<file path="config.mk">
export PLATFORM = ihp-sg13g2
export DESIGN_NAME = fg_prog_sequencer
export DESIGN_NICKNAME = d
export VERILOG_FILES = /design/src/rtl/fg_prog_pkg.sv /design/src/rtl/fg_cycle_timer.sv /design/src/rtl/fg_prog_sequencer.sv
export SDC_FILE = /design/constraint.sdc
export NUM_CORES = 1
export LEC_CHECK = 0
export CAP_MARGIN = 40
export CELL_PAD_IN_SITES_DETAIL_PLACEMENT = 1
export CELL_PAD_IN_SITES_GLOBAL_PLACEMENT = 1
export CORE_UTILIZATION = 54
export DETAILED_ROUTE_END_ITERATION = 7
export DONT_BUFFER_PORTS = 1
export PLACE_DENSITY = 0.95
export SLEW_MARGIN = 25
export SYNTH_ARGS = -nofsm -noshare
export SYNTH_HDL_FRONTEND = slang
export SYNTH_SLANG_ARGS = --single-unit
</file>
<file path="constraint.sdc">
create_clock -name clk -period 3.15 [get_ports clk]
set_input_delay 0.1575 -clock clk [delete_from_list [all_inputs] [get_ports clk]]
set_output_delay 0.1575 -clock clk [all_outputs]
set_load 0.01 [all_outputs]
</file>
<file path="src/rtl/fg_prog_pkg.sv">
// Shared types for the floating-gate programming sequencer: FSM states,
// response status codes and the response pulse-count width.
package fg_prog_pkg;

    typedef enum logic [2:0] {
        IDLE    = 3'd0,
        SETUP   = 3'd1,
        MEASURE = 3'd2,
        CHECK   = 3'd3,
        PULSE   = 3'd4,
        RECOVER = 3'd5,
        RESP    = 3'd6
    } fg_state_e;

    typedef enum logic [1:0] {
        ST_OK      = 2'b00,
        ST_ALREADY = 2'b01,
        ST_TIMEOUT = 2'b10,
        ST_ABORTED = 2'b11
    } fg_status_e;

    localparam int RSP_PULSE_W = 8;

endpackage

</file>
<file path="src/rtl/fg_cycle_timer.sv">
// Loadable down-counter used to time settle windows and injection pulses.
// Loading N gives done=1 after exactly N further clock edges, so a state that
// leaves on done after a load of N-1 lasts exactly N cycles.
module fg_cycle_timer #(
    parameter int W = 12
) (
    input  logic         clk,
    input  logic         rst_n,
    input  logic         load,
    input  logic [W-1:0] load_val,
    output logic         done
);

    logic [W-1:0] cnt_q, cnt_d;

    // Next count: load wins, otherwise count down and park at zero.
    always_comb begin
        cnt_d = cnt_q;
        if (load) begin
            cnt_d = load_val;
        end else if (cnt_q != '0) begin
            cnt_d = cnt_q - W'(1);
        end
    end

    // Count register.
    always_ff @(posedge clk or negedge rst_n) begin
        if (!rst_n) begin
            cnt_q <= '0;
        end else begin
            cnt_q <= cnt_d;
        end
    end

    assign done = (cnt_q == '0);

endmodule

</file>
<file path="src/rtl/fg_prog_sequencer.sv">
// Closed-loop floating-gate programming sequencer: selects one indirect FG
// cell, then alternates ADC measurements and hot-electron injection pulses
// until the measured code reaches the requested target, the pulse budget is
// spent, or the host aborts.
//
// Handshakes: a transfer happens on a rising edge where valid and ready are
// both high. req_ready is high only while idle; rsp_valid stays high and all
// rsp_* fields stay frozen until rsp_ready is seen; meas_req stays high until
// meas_ack, and meas_code is taken in the ack cycle.
module fg_prog_sequencer
    import fg_prog_pkg::*;
#(
    parameter int ROW_BITS   = 3,
    parameter int COL_BITS   = 1,
    parameter int CODE_W     = 10,
    parameter int PULSE_W    = 12,
    parameter int SETTLE_CYC = 16,
    parameter int MAX_PULSES = 64
) (
    input  logic                   clk,
    input  logic                   rst_n,
    input  logic                   req_valid,
    output logic                   req_ready,
    input  logic [ROW_BITS-1:0]    req_row,
    input  logic [COL_BITS-1:0]    req_col,
    input  logic [CODE_W-1:0]      req_target,
    input  logic [PULSE_W-1:0]     pulse_len,
    input  logic                   abort,
    output logic [ROW_BITS-1:0]    row_sel,
    output logic [COL_BITS-1:0]    col_sel,
    output logic                   prog_mode,
    output logic                   inj_pulse,
    output logic                   meas_req,
    input  logic                   meas_ack,
    input  logic [CODE_W-1:0]      meas_code,
    output logic                   rsp_valid,
    input  logic                   rsp_ready,
    output logic [1:0]             rsp_status,
    output logic [RSP_PULSE_W-1:0] rsp_pulses,
    output logic [CODE_W-1:0]      rsp_code,
    output logic [2:0]             dbg_state
);

    localparam logic [PULSE_W-1:0]     SETTLE_LOAD = PULSE_W'(SETTLE_CYC - 1);
    localparam logic [RSP_PULSE_W-1:0] MAX_CNT     = RSP_PULSE_W'(MAX_PULSES);

    fg_state_e               state_q, state_d;
    logic [ROW_BITS-1:0]     row_q, row_d;
    logic [COL_BITS-1:0]     col_q, col_d;
    logic [CODE_W-1:0]       target_q, target_d;
    logic [PULSE_W-1:0]      plen_q, plen_d;
    logic [RSP_PULSE_W-1:0]  cnt_q, cnt_d;
    logic [CODE_W-1:0]       code_q, code_d;
    logic [1:0]              rsp_status_q, rsp_status_d;
    logic [RSP_PULSE_W-1:0]  rsp_pulses_q, rsp_pulses_d;
    logic [CODE_W-1:0]       rsp_code_q, rsp_code_d;
    logic                    req_ready_q, req_ready_d;
    logic                    prog_mode_q, prog_mode_d;
    logic                    inj_pulse_q, inj_pulse_d;
    logic                    meas_req_q, meas_req_d;
    logic                    rsp_valid_q, rsp_valid_d;

    logic                    timer_load;
    logic [PULSE_W-1:0]      timer_val;
    logic                    timer_done;
    logic                    abort_now;
    logic                    go_resp;
    logic [1:0]              resp_status;

    fg_cycle_timer #(.W(PULSE_W)) u_timer (
        .clk      (clk),
        .rst_n    (rst_n),
        .load     (timer_load),
        .load_val (timer_val),
        .done     (timer_done)
    );

    // Abort only matters while a request is in flight.
    assign abort_now = abort && (state_q != IDLE) && (state_q != RESP);

    // Next-state, request capture, pulse bookkeeping and registered outputs.
    always_comb begin
        state_d      = state_q;
        row_d        = row_q;
        col_d        = col_q;
        target_d     = target_q;
        plen_d       = plen_q;
        cnt_d        = cnt_q;
        code_d       = code_q;
        rsp_status_d = rsp_status_q;
        rsp_pulses_d = rsp_pulses_q;
        rsp_code_d   = rsp_code_q;
        timer_load   = 1'b0;
        timer_val    = SETTLE_LOAD;
        go_resp      = 1'b0;
        resp_status  = ST_OK;

        if (abort_now) begin
            go_resp     = 1'b1;
            resp_status = ST_ABORTED;
        end else begin
            case (state_q)
                IDLE: begin
                    if (req_valid && req_ready_q) begin
                        state_d    = SETUP;
                        row_d      = req_row;
                        col_d      = req_col;
                        target_d   = req_target;
                        plen_d     = (pulse_len == '0) ? PULSE_W'(1) : pulse_len;
                        cnt_d      = '0;
                        code_d     = '0;
                        timer_load = 1'b1;
                    end
                end
                SETUP: begin
                    if (timer_done) state_d = MEASURE;
                end
                MEASURE: begin
                    if (meas_ack) begin
                        code_d  = meas_code;
                        state_d = CHECK;
                    end
                end
                CHECK: begin
                    // Target check comes before the budget check, so reaching
                    // the target on the last allowed pulse still reports OK.
                    if (code_q >= target_q) begin
                        go_resp     = 1'b1;
                        resp_status = (cnt_q == '0) ? ST_ALREADY : ST_OK;
                    end else if (cnt_q >= MAX_CNT) begin
                        go_resp     = 1'b1;
                        resp_status = ST_TIMEOUT;
                    end else begin
                        state_d    = PULSE;
                        timer_load = 1'b1;
                        timer_val  = plen_q - PULSE_W'(1);
                    end
                end
                PULSE: begin
                    if (timer_done) begin
                        cnt_d      = (cnt_q >= MAX_CNT) ? cnt_q : cnt_q + RSP_PULSE_W'(1);
                        state_d    = RECOVER;
                        timer_load = 1'b1;
                    end
                end
                RECOVER: begin
                    if (timer_done) state_d = MEASURE;
                end
                RESP: begin
                    if (rsp_ready) begin
                        state_d      = IDLE;
                        row_d        = '0;
                        col_d        = '0;
                        rsp_status_d = '0;
                        rsp_pulses_d = '0;
                        rsp_code_d   = '0;
                    end
                end
                default: state_d = IDLE;
            endcase
        end

        // Freeze the response fields on the way into RESP; an aborted pulse
        // is not counted because cnt_q only advances when a pulse completes.
        if (go_resp) begin
            state_d      = RESP;
            rsp_status_d = resp_status;
            rsp_pulses_d = cnt_q;
            rsp_code_d   = code_q;
        end

        req_ready_d = (state_d == IDLE);
        prog_mode_d = (state_d == SETUP) || (state_d == MEASURE) || (state_d == CHECK) ||
                      (state_d == PULSE) || (state_d == RECOVER);
        inj_pulse_d = (state_d == PULSE);
        meas_req_d  = (state_d == MEASURE);
        rsp_valid_d = (state_d == RESP);
    end

    // State, request context and output registers.
    always_ff @(posedge clk or negedge rst_n) begin
        if (!rst_n) begin
            state_q      <= IDLE;
            row_q        <= '0;
            col_q        <= '0;
            target_q     <= '0;
            plen_q       <= '0;
            cnt_q        <= '0;
            code_q       <= '0;
            rsp_status_q <= '0;
            rsp_pulses_q <= '0;
            rsp_code_q   <= '0;
            req_ready_q  <= 1'b1;
            prog_mode_q  <= 1'b0;
            inj_pulse_q  <= 1'b0;
            meas_req_q   <= 1'b0;
            rsp_valid_q  <= 1'b0;
        end else begin
            state_q      <= state_d;
            row_q        <= row_d;
            col_q        <= col_d;
            target_q     <= target_d;
            plen_q       <= plen_d;
            cnt_q        <= cnt_d;
            code_q       <= code_d;
            rsp_status_q <= rsp_status_d;
            rsp_pulses_q <= rsp_pulses_d;
            rsp_code_q   <= rsp_code_d;
            req_ready_q  <= req_ready_d;
            prog_mode_q  <= prog_mode_d;
            inj_pulse_q  <= inj_pulse_d;
            meas_req_q   <= meas_req_d;
            rsp_valid_q  <= rsp_valid_d;
        end
    end

    assign req_ready  = req_ready_q;
    assign row_sel    = row_q;
    assign col_sel    = col_q;
    assign prog_mode  = prog_mode_q;
    assign inj_pulse  = inj_pulse_q;
    assign meas_req   = meas_req_q;
    assign rsp_valid  = rsp_valid_q;
    assign rsp_status = rsp_status_q;
    assign rsp_pulses = rsp_pulses_q;
    assign rsp_code   = rsp_code_q;
    assign dbg_state  = state_q;

endmodule
</file>
==> run_results.csv, run 1 <==
group,metric,value,unit
power_and_ir_drop,seqPwrFrac,0.542,
floorplanning,tap_cells,0,
sta,fin_tns_setup,0,ns
yosys,synthCells,422,
worst_setup_path,cp-start-kind,"flop",
sta,worst_pin_slew,0.4502,ns
power_and_ir_drop,internal_power,2.802,mW
yosys,synth_area_leaders,"dfrbpq_1, mux2_1, o21ai_1",
yosys,synthTopCellsByCount,"dfrbpq_1, mux2_1, nand2_1",
drt,routed-wl-metal3,7527,um
floorplanning,io_pins,74,
worst_setup_path,ff2ff_setup_slack,0.82,ns
placement,dpl.hpwl,11270,um
worst_setup_path,path_class,"flop to flop",
cells_and_area,seq_area,4115,um^2
yosys,synth_most_common_cell,"dfrbpq_1",
floorplanning,core_area,14010,um^2
sta,setup_ws,0.8177,ns
yosys,syn_area,7749,um^2
cells_and_area,design_area,8867,um^2
grt,grt_pass1_wl,28370,um
drt,vias,3692,
worst_setup_path,timing.rr.end,"rsp_pulses[2]$_DFFE_PN0P_",
clock_network,ctsResizeCount,0,
worst_setup_path,critical_path.endpoint_type,"flop",
sta,min_period,2.332,ns
power_and_ir_drop,p_sw_frac,0.2933,
grt,grt_remaining_overflow,0,
clock_network,cts.reportedPaths.clkPinSlew,0.04,ns
grt,grt_max_degree,34,
clock_network,cts_buffers,17,
yosys,ys_ff_latch,84,
yosys,synth_comb_area_leader,"simple AND/OR/NAND/NOR gates",
cells_and_area,nets,529,
power_and_ir_drop,peakVddDrop,5801,uV
worst_setup_path,path_max_fanout,7,
drt,firstDrtPassIters,4,
yosys,synth.avg_cell_area,18.36,um^2
sta,drv_slew,0,
worst_setup_path,critPathArrivalTime,2.55,ns
flow_run,maxCapViolations,0,
cells_and_area,fin_util,0.6331,
sta,fin_crit_sh,0.7404,
cells_and_area,multi_input_area,3353,um^2
sta,setup_viol,0,
yosys,synth_xor_xnor_area_share,0.03934,
drt,drtIter0Drc,257,
yosys,netlist.area_leader.share,0.5310,
yosys,synth.distinct_cells,30,
drt,drt-total-wl,20280,um
drt,wl_metal2,11270,um
sta,fmax,428.8,MHz
hold_path,hold_class,"primary input to flop",
sta,fin_worst_skew,0.007942,ns
grt,grt_pass1_vias,3646,
worst_setup_path,r2r_start,"code_q[9]$_DFFE_PN0P_",
floorplanning,rows,31,
clock_network,htree_levels,4,
yosys,yosysSeqAreaShare,0.5310,
grt,gr-usage-all-layers,0.1081,
clock_network,max-clock-path-buffers,2,
yosys,synthSimpleGateAreaFrac,0.1936,
drt,post_drt_wl_per_cell,40.80,um
power_and_ir_drop,power.switching,1.163,mW
sta,hold_viol,0,
clock_network,tritoncts,"built",
hold_path,hold_path_depth,3,
cells_and_area,layout-drive-gt1-share,0.04427,
run_status,violations,"fanout limit",
yosys,synth_compound_area_frac,0.07796,
drt,final_antenna_net_count,0,
cells_and_area,diodes,0,
power_and_ir_drop,p_comb_frac,0.280,
clock_network,clk_latency,0.34,ns
floorplanning,initial_utilization,0.5533,
sta,grt_setup_unrepaired,"false",
worst_setup_path,reg2reg_depth,8,
drt,route.detailed.drc,0,
clock_network,postCtsSetupBuffers,0,
power_and_ir_drop,clockPowerShare,0.177,
sta,relSlewSlack,0.8204,
clock_network,clock-sinks,84,
worst_setup_path,crit_required,3.37,ns
hold_path,worstHoldStart,"pulse_len[8]",
worst_setup_path,worstSetupStartpoint,"code_q[9]$_DFFE_PN0P_",
placement,port_buffers,0,
placement,place.gp.congestion,0.4918,
sta,drv_fanout,1,
grt,antenna_found_initial,0,
cells_and_area,area_delta_synth_final,14.42,%
placement,dp_slack,1.149,ns
yosys,muxShareOfSynthArea,0.1218,
clock_network,cts-root-buf,"buf_4",
cells_and_area,fill_cells,837,
power_and_ir_drop,p_leak,326.6,nW
hold_path,min_to,"plen_q[0]$_DFFE_PN0P_",
yosys,synth_top_flop_cell,"dfrbpq_1",
yosys,syn-num-nets,464,
power_and_ir_drop,powerDensity,447.3,nW/um^2
yosys,yosys_warnings,1,
yosys,yosys.area.top_type,"dfrbpq_1",
placement,placed_area,7679,um^2
drt,wl_metal4,1467,um
floorplanning,die_area,23960,um^2
floorplanning,die_y,154.8,um
floorplanning,die_w,154.8,um
drt,viasPerCell,7.429,
run_status,status,"complete, but fails checks",
-- per-layer routing --
layer | GRT usage | share of wire | vias up
Metal1 | - | - | 1651
Metal2 | 0.3058 | 0.56 | 1844
Metal3 | 0.1423 | 0.37 | 195
Metal4 | 0.004572 | 0.072 | 2
Metal5 | 0 | 0.00059 | -
-- how the worst max path moves through the flow --
stage | to | slack (ns) | depth (start not counted)
2_1_floorplan | cnt_q[5]$_DFFE_PN0P_ | 1.75 | 7
3_3_place_gp | rsp_pulses[3]$_DFFE_PN0P_ | 1.39 | 8
3_5_place_dp | rsp_pulses[1]$_DFFE_PN0P_ | 1.15 | 8
4_1_cts | rsp_pulses[2]$_DFFE_PN0P_ | 1.12 | 8
6_report | rsp_pulses[2]$_DFFE_PN0P_ | 0.82 | 8
5_1_grt | rsp_pulses[3]$_DFFE_PN0P_ | 0.68 | 8
-- flip-flops by register name, summed over array words and instances (netlist names) --
name / flops
rsp_status: 2
prog_mode: 1
u_timer.cnt_q: 12
row_sel: 3
rsp_pulses: 8
rsp_valid: 1
target_q: 10
rsp_code: 10
plen_q: 12
req_ready: 1
cnt_q: 8
dbg_state: 3
code_q: 10
meas_req: 1
col_sel: 1
inj_pulse: 1
-- repair_timing --
item	in CTS	in global routing
hold buffers	39	0
endpoints found under the hold margin	63	0
endpoints found under the setup margin	0	0
-- cell usage in the layout, fill, tap and decap left out --
| master | n |
|---|---|
| dfrbpq_1 | 84 |
| mux2_1 | 52 |
| nand2_1 | 43 |
| o21ai_1 | 40 |
| dlygate4sd3_1 | 39 |
| buf_1 | 33 |
| and2_1 | 25 |
| inv_1 | 24 |
| nor2_1 | 23 |
| nand2b_1 | 16 |
| buf_8 | 16 |
| nor2b_1 | 12 |
| xnor2_1 | 11 |
| nand3_1 | 10 |
| xor2_1 | 10 |
| nor4_1 | 9 |
| a21oi_1 | 9 |
| nor3_1 | 8 |
| a221oi_1 | 6 |
| and3_1 | 6 |
| a21o_1 | 4 |
| nor4_2 | 3 |
| or4_1 | 3 |
| a22oi_1 | 2 |
| or2_1 | 2 |
| nand3b_1 | 2 |
| nor3_2 | 1 |
| or3_1 | 1 |
| nand4_1 | 1 |
| nor2_2 | 1 |
| buf_4 | 1 |
-- worst max-delay path, cell delays in order, from the launching register on --
cell and delay [ns]:
dfrbpq_1 0.27, xnor2_1 0.15, and3_1 0.15, a221oi_1 0.33, nand3_1 0.25, o21ai_1 0.35, buf_1 0.25, buf_1 0.23
mux2_1 0.22
-- power by group through the flow --
stage / registers (mW) / logic [mW] / clock network (mW)
global placement: 2.13 / 0.879 / 0
CTS: 2.14 / 1.01 / 0.687
floorplan: 2.07 / 0.789 / 0
global route: 2.18 / 1.20 / 0.749
detailed placement: 2.15 / 0.943 / 0
finish: 2.15 / 1.11 / 0.703
-- cells by family (layout without fill, tap and decap cells) --
| kind of cell | after synthesis | after routing |
|---|---|---|
| multiplexers | 52 | 52 |
| XOR/XNOR | 21 | 21 |
| flip-flops | 84 | 84 |
| buffers and inverters | 38 | 113 |
| AND/OR/NAND/NOR | 166 | 166 |
| AO/OA/AOI/OAI | 61 | 61 |
-- through the flow --
stage	power (mW)	std cells	hold slack, ns
after CTS	3.835	484	0.006677
after global placement	3.006	416	0.2588
after detailed placement	3.091	416	0.2665
after floorplan	2.855	422	0.2531
after global routing	4.132	497	0.02641
final	3.966	497	0.04953
-- final cells by class --
cell class                 count  area share
inverter                      12    0.007366
timing repair buffer          72     0.09883
clock inverter                12    0.007366
multi-input combinational    300      0.3781
sequential                    84      0.4641
clock buffer                  17     0.04420
Note: power is estimated with default switching activity, not from simulation.
==> inputs of run 2 (changes only) <==
--- a/config.mk
+++ b/config.mk
@@ -5,13 +5,14 @@
 export SDC_FILE = /design/constraint.sdc
 export NUM_CORES = 1
 export LEC_CHECK = 0
+export ABC_AREA = 1
 export CAP_MARGIN = 40
 export CELL_PAD_IN_SITES_DETAIL_PLACEMENT = 1
 export CELL_PAD_IN_SITES_GLOBAL_PLACEMENT = 1
-export CORE_UTILIZATION = 54
+export CORE_UTILIZATION = 44
 export DETAILED_ROUTE_END_ITERATION = 7
 export DONT_BUFFER_PORTS = 1
-export PLACE_DENSITY = 0.95
+export PLACE_DENSITY = 0.87
 export SLEW_MARGIN = 25
 export SYNTH_ARGS = -nofsm -noshare
 export SYNTH_HDL_FRONTEND = slang
==> constraint.sdc (replaced) <==
create_clock -name clk -period 2.1 [get_ports clk]
set_input_delay 0.105 -clock clk [delete_from_list [all_inputs] [get_ports clk]]
set_output_delay 0.105 -clock clk [all_outputs]
set_load 0.01 [all_outputs]
==> run 2 against run 1 <==
  * The flow still finishes with violations (fanout limit)
  * Clock-buffer cell count unchanged
  * Synthesized cell count up 11%
  * Clock power up 47%
  * Critical path type unchanged
  * Largest power group unchanged
==> run_results.csv, run 2 <==
group,metric,value,unit
worst_setup_path,crit_required,2.30,ns
drt,drt-total-wl,17550,um
cells_and_area,diodes,0,
placement,port_buffers,0,
power_and_ir_drop,seqPwrFrac,0.575,
sta,hold_viol,0,
placement,place.gp.congestion,0.5170,
clock_network,cts_buffers,17,
sta,drv_fanout,2,
yosys,syn-num-nets,512,
yosys,yosysSeqAreaShare,0.5571,
power_and_ir_drop,internal_power,4.253,mW
sta,fmax,504.8,MHz
drt,route.detailed.drc,0,
drt,routed-wl-metal3,6634,um
yosys,synthCells,470,
yosys,synth.distinct_cells,29,
cells_and_area,seq_area,4115,um^2
cells_and_area,fill_cells,1063,
hold_path,hold_class,"primary input to flop",
worst_setup_path,path_class,"flop to flop",
power_and_ir_drop,powerDensity,689.4,nW/um^2
drt,wl_metal2,9831,um
yosys,netlist.area_leader.share,0.5571,
power_and_ir_drop,peakVddDrop,4670,uV
grt,antenna_found_initial,0,
yosys,synth.avg_cell_area,15.72,um^2
drt,viasPerCell,6.393,
sta,worst_pin_slew,0.3620,ns
yosys,syn_area,7386,um^2
power_and_ir_drop,power.switching,1.711,mW
sta,setup_viol,0,
yosys,synthTopCellsByCount,"nand2_1, dfrbpq_1, inv_1",
sta,relSlewSlack,0.8556,
drt,drtIter0Drc,199,
floorplanning,initial_utilization,0.4586,
power_and_ir_drop,clockPowerShare,0.174,
drt,firstDrtPassIters,4,
placement,dpl.hpwl,10960,um
run_status,status,"complete, but fails checks",
cells_and_area,fin_util,0.5371,
drt,final_antenna_net_count,0,
worst_setup_path,critical_path.endpoint_type,"flop",
grt,grt_pass1_wl,26680,um
clock_network,htree_levels,4,
cells_and_area,layout-drive-gt1-share,0.07971,
power_and_ir_drop,p_leak,459.6,nW
clock_network,max-clock-path-buffers,2,
grt,grt_max_degree,85,
grt,grt_pass1_vias,3601,
grt,gr-usage-all-layers,0.08958,
sta,hold-worst-slack,0.02840,ns
worst_setup_path,critPathArrivalTime,2.18,ns
floorplanning,die_w,164.6,um
clock_network,cts-root-buf,"buf_4",
floorplanning,io_pins,74,
power_and_ir_drop,p_sw_frac,0.2869,
cells_and_area,nets,584,
floorplanning,die_area,27080,um^2
cells_and_area,mostFrequentLayoutCells,"nand2_1, dfrbpq_1, inv_1",
clock_network,tritoncts,"built",
cells_and_area,final_common_cell,"nand2_1",
floorplanning,rows,33,
floorplanning,die_y,164.6,um
grt,grt_remaining_overflow,0,
drt,post_drt_wl_per_cell,31.79,um
power_and_ir_drop,p_comb_frac,0.252,
worst_setup_path,path_max_fanout,6,
sta,fin_worst_skew,0.008776,ns
floorplanning,core_area,16110,um^2
clock_network,clock-sinks,84,
clock_network,clk_latency,0.34,ns
drt,vias,3529,
clock_network,cts.reportedPaths.clkPinSlew,0.04,ns
yosys,yosys_warnings,1,
cells_and_area,reg_top3,"plen_q: 12 flops, u_timer.cnt_q: 12 flops",
yosys,synth_most_common_cell,"nand2_1",
yosys,synth_area_leaders,"dfrbpq_1, nand2_1, o21ai_1",
cells_and_area,multi_input_area,2805,um^2
yosys,ys_ff_latch,84,
sta,fin_tns_setup,0,ns
worst_setup_path,cp-start-kind,"flop",
sta,min_period,1.981,ns
sta,fin_crit_sh,0.9434,
yosys,yosys.area.top_type,"dfrbpq_1",
sta,drv_slew,0,
run_status,violations,"fanout limit",
drt,wl_metal4,1082,um
floorplanning,tap_cells,0,
flow_run,maxCapViolations,0,
yosys,synth_top_flop_cell,"dfrbpq_1",
cells_and_area,area_delta_synth_final,17.12,%
-- run 2: cell count changes in the layout (fill, tap and decap cells not counted), moves of 8 or more --
| cell | previous run | this run |
|---|---|---|
| a21oi_2 | 0 | 8 |
| and2_1 | 25 | 2 |
| buf_1 | 33 | 24 |
| inv_1 | 24 | 76 |
| mux2_1 | 52 | 6 |
| nand2_1 | 43 | 85 |
| nand2b_1 | 16 | 5 |
| nand3_1 | 10 | 29 |
| nor2_1 | 23 | 40 |
| o21ai_1 | 40 | 61 |
| xor2_1 | 10 | 2 |
-- run 2: worst max-delay path, cell delays in order (launching register included) --
cell and delay, ns:
dfrbpq_1 0.22, nor3_2 0.18, nand3_1 0.24, nor3_2 0.18, nand3_1 0.23, nor3_2 0.15, buf_8 0.11, nand4_1 0.11
nand2_2 0.11, buf_1 0.14, nand4_1 0.11, o21ai_1 0.06
-- run 2: final cells by class --
class                   instances  area share
flip-flops and latches         84      0.4757
multi-input cells             306      0.3242
repair buffers                 66      0.1036
clock buffers                  17     0.04530
inverters                      67     0.04362
clock inverters                12    0.007550
-- run 2: cell families after synthesis --
family	share of synthesized area
compound gates	0.1105
simple gates	0.2260
buf+inv	0.06411
mux	0.01474
xor+xnor	0.02751
flops	0.5571
-- run 2: final timing paths --
check                                             start                       to  cells past startpoint  slack, ns
hold / removal                                 meas_ack      req_ready$_DFF_PN1_                      3       0.03
setup reg to reg           u_timer.cnt_q[0]$_DFFE_PN0P_     cnt_q[1]$_DFFE_PN0P_                     11       0.12
setup / recovery           u_timer.cnt_q[0]$_DFFE_PN0P_     cnt_q[1]$_DFFE_PN0P_                     11       0.12
max in group asynchronous                         rst_n  target_q[6]$_DFFE_PN0P_                      2       1.53
hold reg to reg                    cnt_q[7]$_DFFE_PN0P_     cnt_q[7]$_DFFE_PN0P_                      2       0.31
min in group asynchronous                         rst_n   row_sel[0]$_DFFE_PN0P_                      2       0.48
-- run 2: power groups by stage --
stage          clock [mW]  sequential [mW]  combinational [mW]
2_1_floorplan           0             3.32               0.990
3_3_place_gp            0             3.41                1.24
3_5_place_dp            0             3.44                1.29
4_1_cts              1.04             3.42                1.36
5_1_grt              1.11             3.48                1.68
6_report             1.03             3.43                1.50
-- run 2: per-layer routing --
layer,global-route usage,up-vias,share of wire
Metal2,0.2454,1666,0.56
Metal1,-,1735,-
Metal3,0.1187,128,0.38
Metal5,0,-,0
Metal4,0.009633,0,0.062
-- run 2: repair_timing --
action	CTS	global route
endpoints found under the setup margin	0	40
setup buffers	0	7
resized for setup	0	2
hold endpoints to repair	121	84
hold buffers	37	2
-- run 2: metrics by stage --
stage	total power [mW]	setup slack, ns	instances	area (um^2)
floorplan	4.311	0.5063	470	7386
CTS	5.825	0.1296	543	8499
global placement	4.648	0.3022	477	7437
finish	5.964	0.1189	552	8651
global route	6.277	-0.05280	552	8651
detailed placement	4.735	0.1465	477	7437
==> inputs of run 3 (changes only) <==
--- a/config.mk
+++ b/config.mk
@@ -9,10 +9,10 @@
 export CAP_MARGIN = 40
 export CELL_PAD_IN_SITES_DETAIL_PLACEMENT = 1
 export CELL_PAD_IN_SITES_GLOBAL_PLACEMENT = 1
-export CORE_UTILIZATION = 44
+export CORE_UTILIZATION = 52
 export DETAILED_ROUTE_END_ITERATION = 7
 export DONT_BUFFER_PORTS = 1
-export PLACE_DENSITY = 0.87
+export PLACE_DENSITY = 0.95
 export SLEW_MARGIN = 25
 export SYNTH_ARGS = -nofsm -noshare
 export SYNTH_HDL_FRONTEND = slang
==> constraint.sdc (replaced) <==
create_clock -name clk -period 2.37 [get_ports clk]
set_input_delay 0.1185 -clock clk [delete_from_list [all_inputs] [get_ports clk]]
set_output_delay 0.1185 -clock clk [all_outputs]
set_load 0.01 [all_outputs]
==> run 3 against run 2 <==
  * The flow still finishes with violations (fanout limit)
  * Setup slack gained 0.17 ns
  * Final area shrank 0.59%
  * Clock-buffer cell count is the same
  * Clock skew shrank 0.0011 ns
  * Via count grew 7.8%
  * Power shrank 11%
  * Highest routed layer unchanged
==> run_results.csv, run 3 (synthesis gave the netlist of run 2 again) <==
group,metric,value,unit
run_status,status,"complete, but fails checks",
run_status,violations,"fanout limit",
worst_setup_path,path_cells,"nor3_2 > nand3_1 > nor3_2 > nand3_1 > nor3_2 > nor2_1 > nor2_1 > nand2_1 > nand2_1 > nor2b_1 > nand2_1",
sta,fin_worst_skew,0.007673,ns
cells_and_area,reg_top3,"plen_q: 12 flops, u_timer.cnt_q: 12 flops",
drt,drtIter0Drc,300,
drt,firstDrtPassIters,4,
worst_setup_path,cp_slowest_cell,"nor3_2",
cells_and_area,area_delta_synth_final,16.43,%
sta,grt_setup_unrepaired,"false",
grt,grt_pass1_vias,3776,
clock_network,htree_levels,4,
floorplanning,core_area,13890,um^2
sta,hold_viol,0,
power_and_ir_drop,power.switching,1.543,mW
worst_setup_path,critical_path_buf_inv_count,0,
drt,post_drt_wl_per_cell,34.00,um
power_and_ir_drop,peakVddDrop,31310,uV
worst_setup_path,critPathArrivalTime,2.31,ns
worst_setup_path,crit_family,"simple AND/OR/NAND/NOR gates",
clock_network,postCtsSetupBuffers,0,
placement,place.gp.congestion,0.5283,
worst_setup_path,crit_path_max_incr_delay,0.26,ns
floorplanning,die_y,154.2,um
grt,grt_pass1_wl,27660,um
clock_network,tritoncts,"built",
sta,drv_slew,0,
power_and_ir_drop,p_sw_frac,0.2922,
floorplanning,die_area,23770,um^2
sta,fin_crit_sh,0.8798,
power_and_ir_drop,p_comb_frac,0.252,
sta,relSlewSlack,0.8160,
drt,vias,3805,
clock_network,clk_latency,0.34,ns
power_and_ir_drop,p_leak,318.9,nW
worst_setup_path,path_max_fanout,6,
sta,fin_tns_setup,0,ns
clock_network,cts.reportedPaths.clkPinSlew,0.04,ns
floorplanning,tap_cells,0,
floorplanning,die_w,154.2,um
floorplanning,rows,31,
drt,viasPerCell,6.844,
cells_and_area,diodes,0,
power_and_ir_drop,internal_power,3.737,mW
sta,worst_pin_slew,0.4613,ns
sta,fmax,479.6,MHz
clock_network,max-clock-path-buffers,2,
cells_and_area,layout-drive-gt1-share,0.06835,
drt,drt-total-wl,18910,um
floorplanning,io_pins,74,
power_and_ir_drop,clockPowerShare,0.174,
grt,gr-usage-all-layers,0.1043,
clock_network,clock-sinks,84,
hold_path,hold_class,"primary input to flop",
flow_run,maxCapViolations,0,
worst_setup_path,ff2ff_setup_slack,0.28,ns
grt,grt_max_degree,85,
cells_and_area,mostFrequentLayoutCells,"nand2_1, dfrbpq_1, inv_1",
power_and_ir_drop,p_total,5.280,mW
worst_setup_path,cp-start-kind,"flop",
sta,setup_viol,0,
power_and_ir_drop,powerDensity,614.0,nW/um^2
sta,min_period,2.085,ns
drt,route.detailed.drc,0,
placement,dp_cells,476,
floorplanning,initial_utilization,0.5317,
cells_and_area,layoutNonFillerInstCount,556,
grt,antenna_found_initial,0,
power_and_ir_drop,seqPwrFrac,0.574,
cells_and_area,final_common_cell,"nand2_1",
placement,port_buffers,0,
placement,dpl.hpwl,10890,um
worst_setup_path,path_class,"flop to flop",
drt,final_antenna_net_count,0,
worst_setup_path,critical_path.endpoint_type,"flop",
worst_setup_path,crit_required,2.59,ns
clock_network,cts-root-buf,"buf_4",
grt,grt_remaining_overflow,0,
clock_network,cts_buffers,17,
sta,drv_fanout,1,
cells_and_area,nets,588,
-- run 3: layout make-up --
type | instances | area (um^2)
clock inverter | 12 | 65.32
clock buffer | 17 | 391.9
fill | 918 | 5293
multi-input combinational | 306 | 2798
inverter | 67 | 377.4
timing repair buffer | 70 | 852.8
sequential | 84 | 4115
-- run 3: power groups by stage --
| stage | registers, mW | logic, mW | clock network, mW |
|---|---|---|---|
| after global routing | 3.08 | 1.47 | 0.983 |
| after global placement | 3.02 | 1.07 | 0 |
| after detailed placement | 3.04 | 1.14 | 0 |
| after CTS | 3.03 | 1.21 | 0.918 |
| final | 3.03 | 1.33 | 0.919 |
| after floorplan | 2.94 | 0.878 | 0 |
-- run 3: metrics by stage --
stage,cell area (um^2),setup slack (ns),util,hold WS [ns]
3_3_place_gp,7428,0.5831,0.5347,0.2197
5_1_grt,8600,0.08045,0.6190,0.05963
3_5_place_dp,7428,0.4440,0.5347,0.2242
2_1_floorplan,7386,0.7763,-,0.2155
6_report,8600,0.2848,0.6190,0.07078
4_1_cts,8506,0.05611,0.6123,0.03927
-- run 3: routing by layer --
layer   part of all wire  wire [um]  global-route usage
Metal4             0.069       1295            0.002309
Metal2              0.53       9934              0.2815
Metal3              0.41       7675              0.1493
Metal5                 0          0                   0
-- run 3: worst paths after layout --
kind,start,endpoint,cells past startpoint
min in group asynchronous,rst_n,u_timer.cnt_q[4]$_DFFE_PN0P_,2
max,u_timer.cnt_q[0]$_DFFE_PN0P_,prog_mode$_DFF_PN0_,11
min reg2reg,cnt_q[2]$_DFFE_PN0P_,cnt_q[2]$_DFFE_PN0P_,2
max in group asynchronous,rst_n,inj_pulse$_DFF_PN0_,5
min,rsp_ready,row_sel[2]$_DFFE_PN0P_,3
max reg2reg,u_timer.cnt_q[0]$_DFFE_PN0P_,prog_mode$_DFF_PN0_,11
-- run 3: what timing repair did --
| action | 4_1_cts | 5_1_grt |
|---|---|---|
| hold buffers | 38 | 0 |
| gates resized for setup | 0 | 0 |
| hold endpoints to repair | 121 | 0 |
-- run 3: worst min-delay path, cell delays in order --
cell and delay [ns]:
nand2_1 0.07, nand2_1 0.11, o21ai_1 0.07
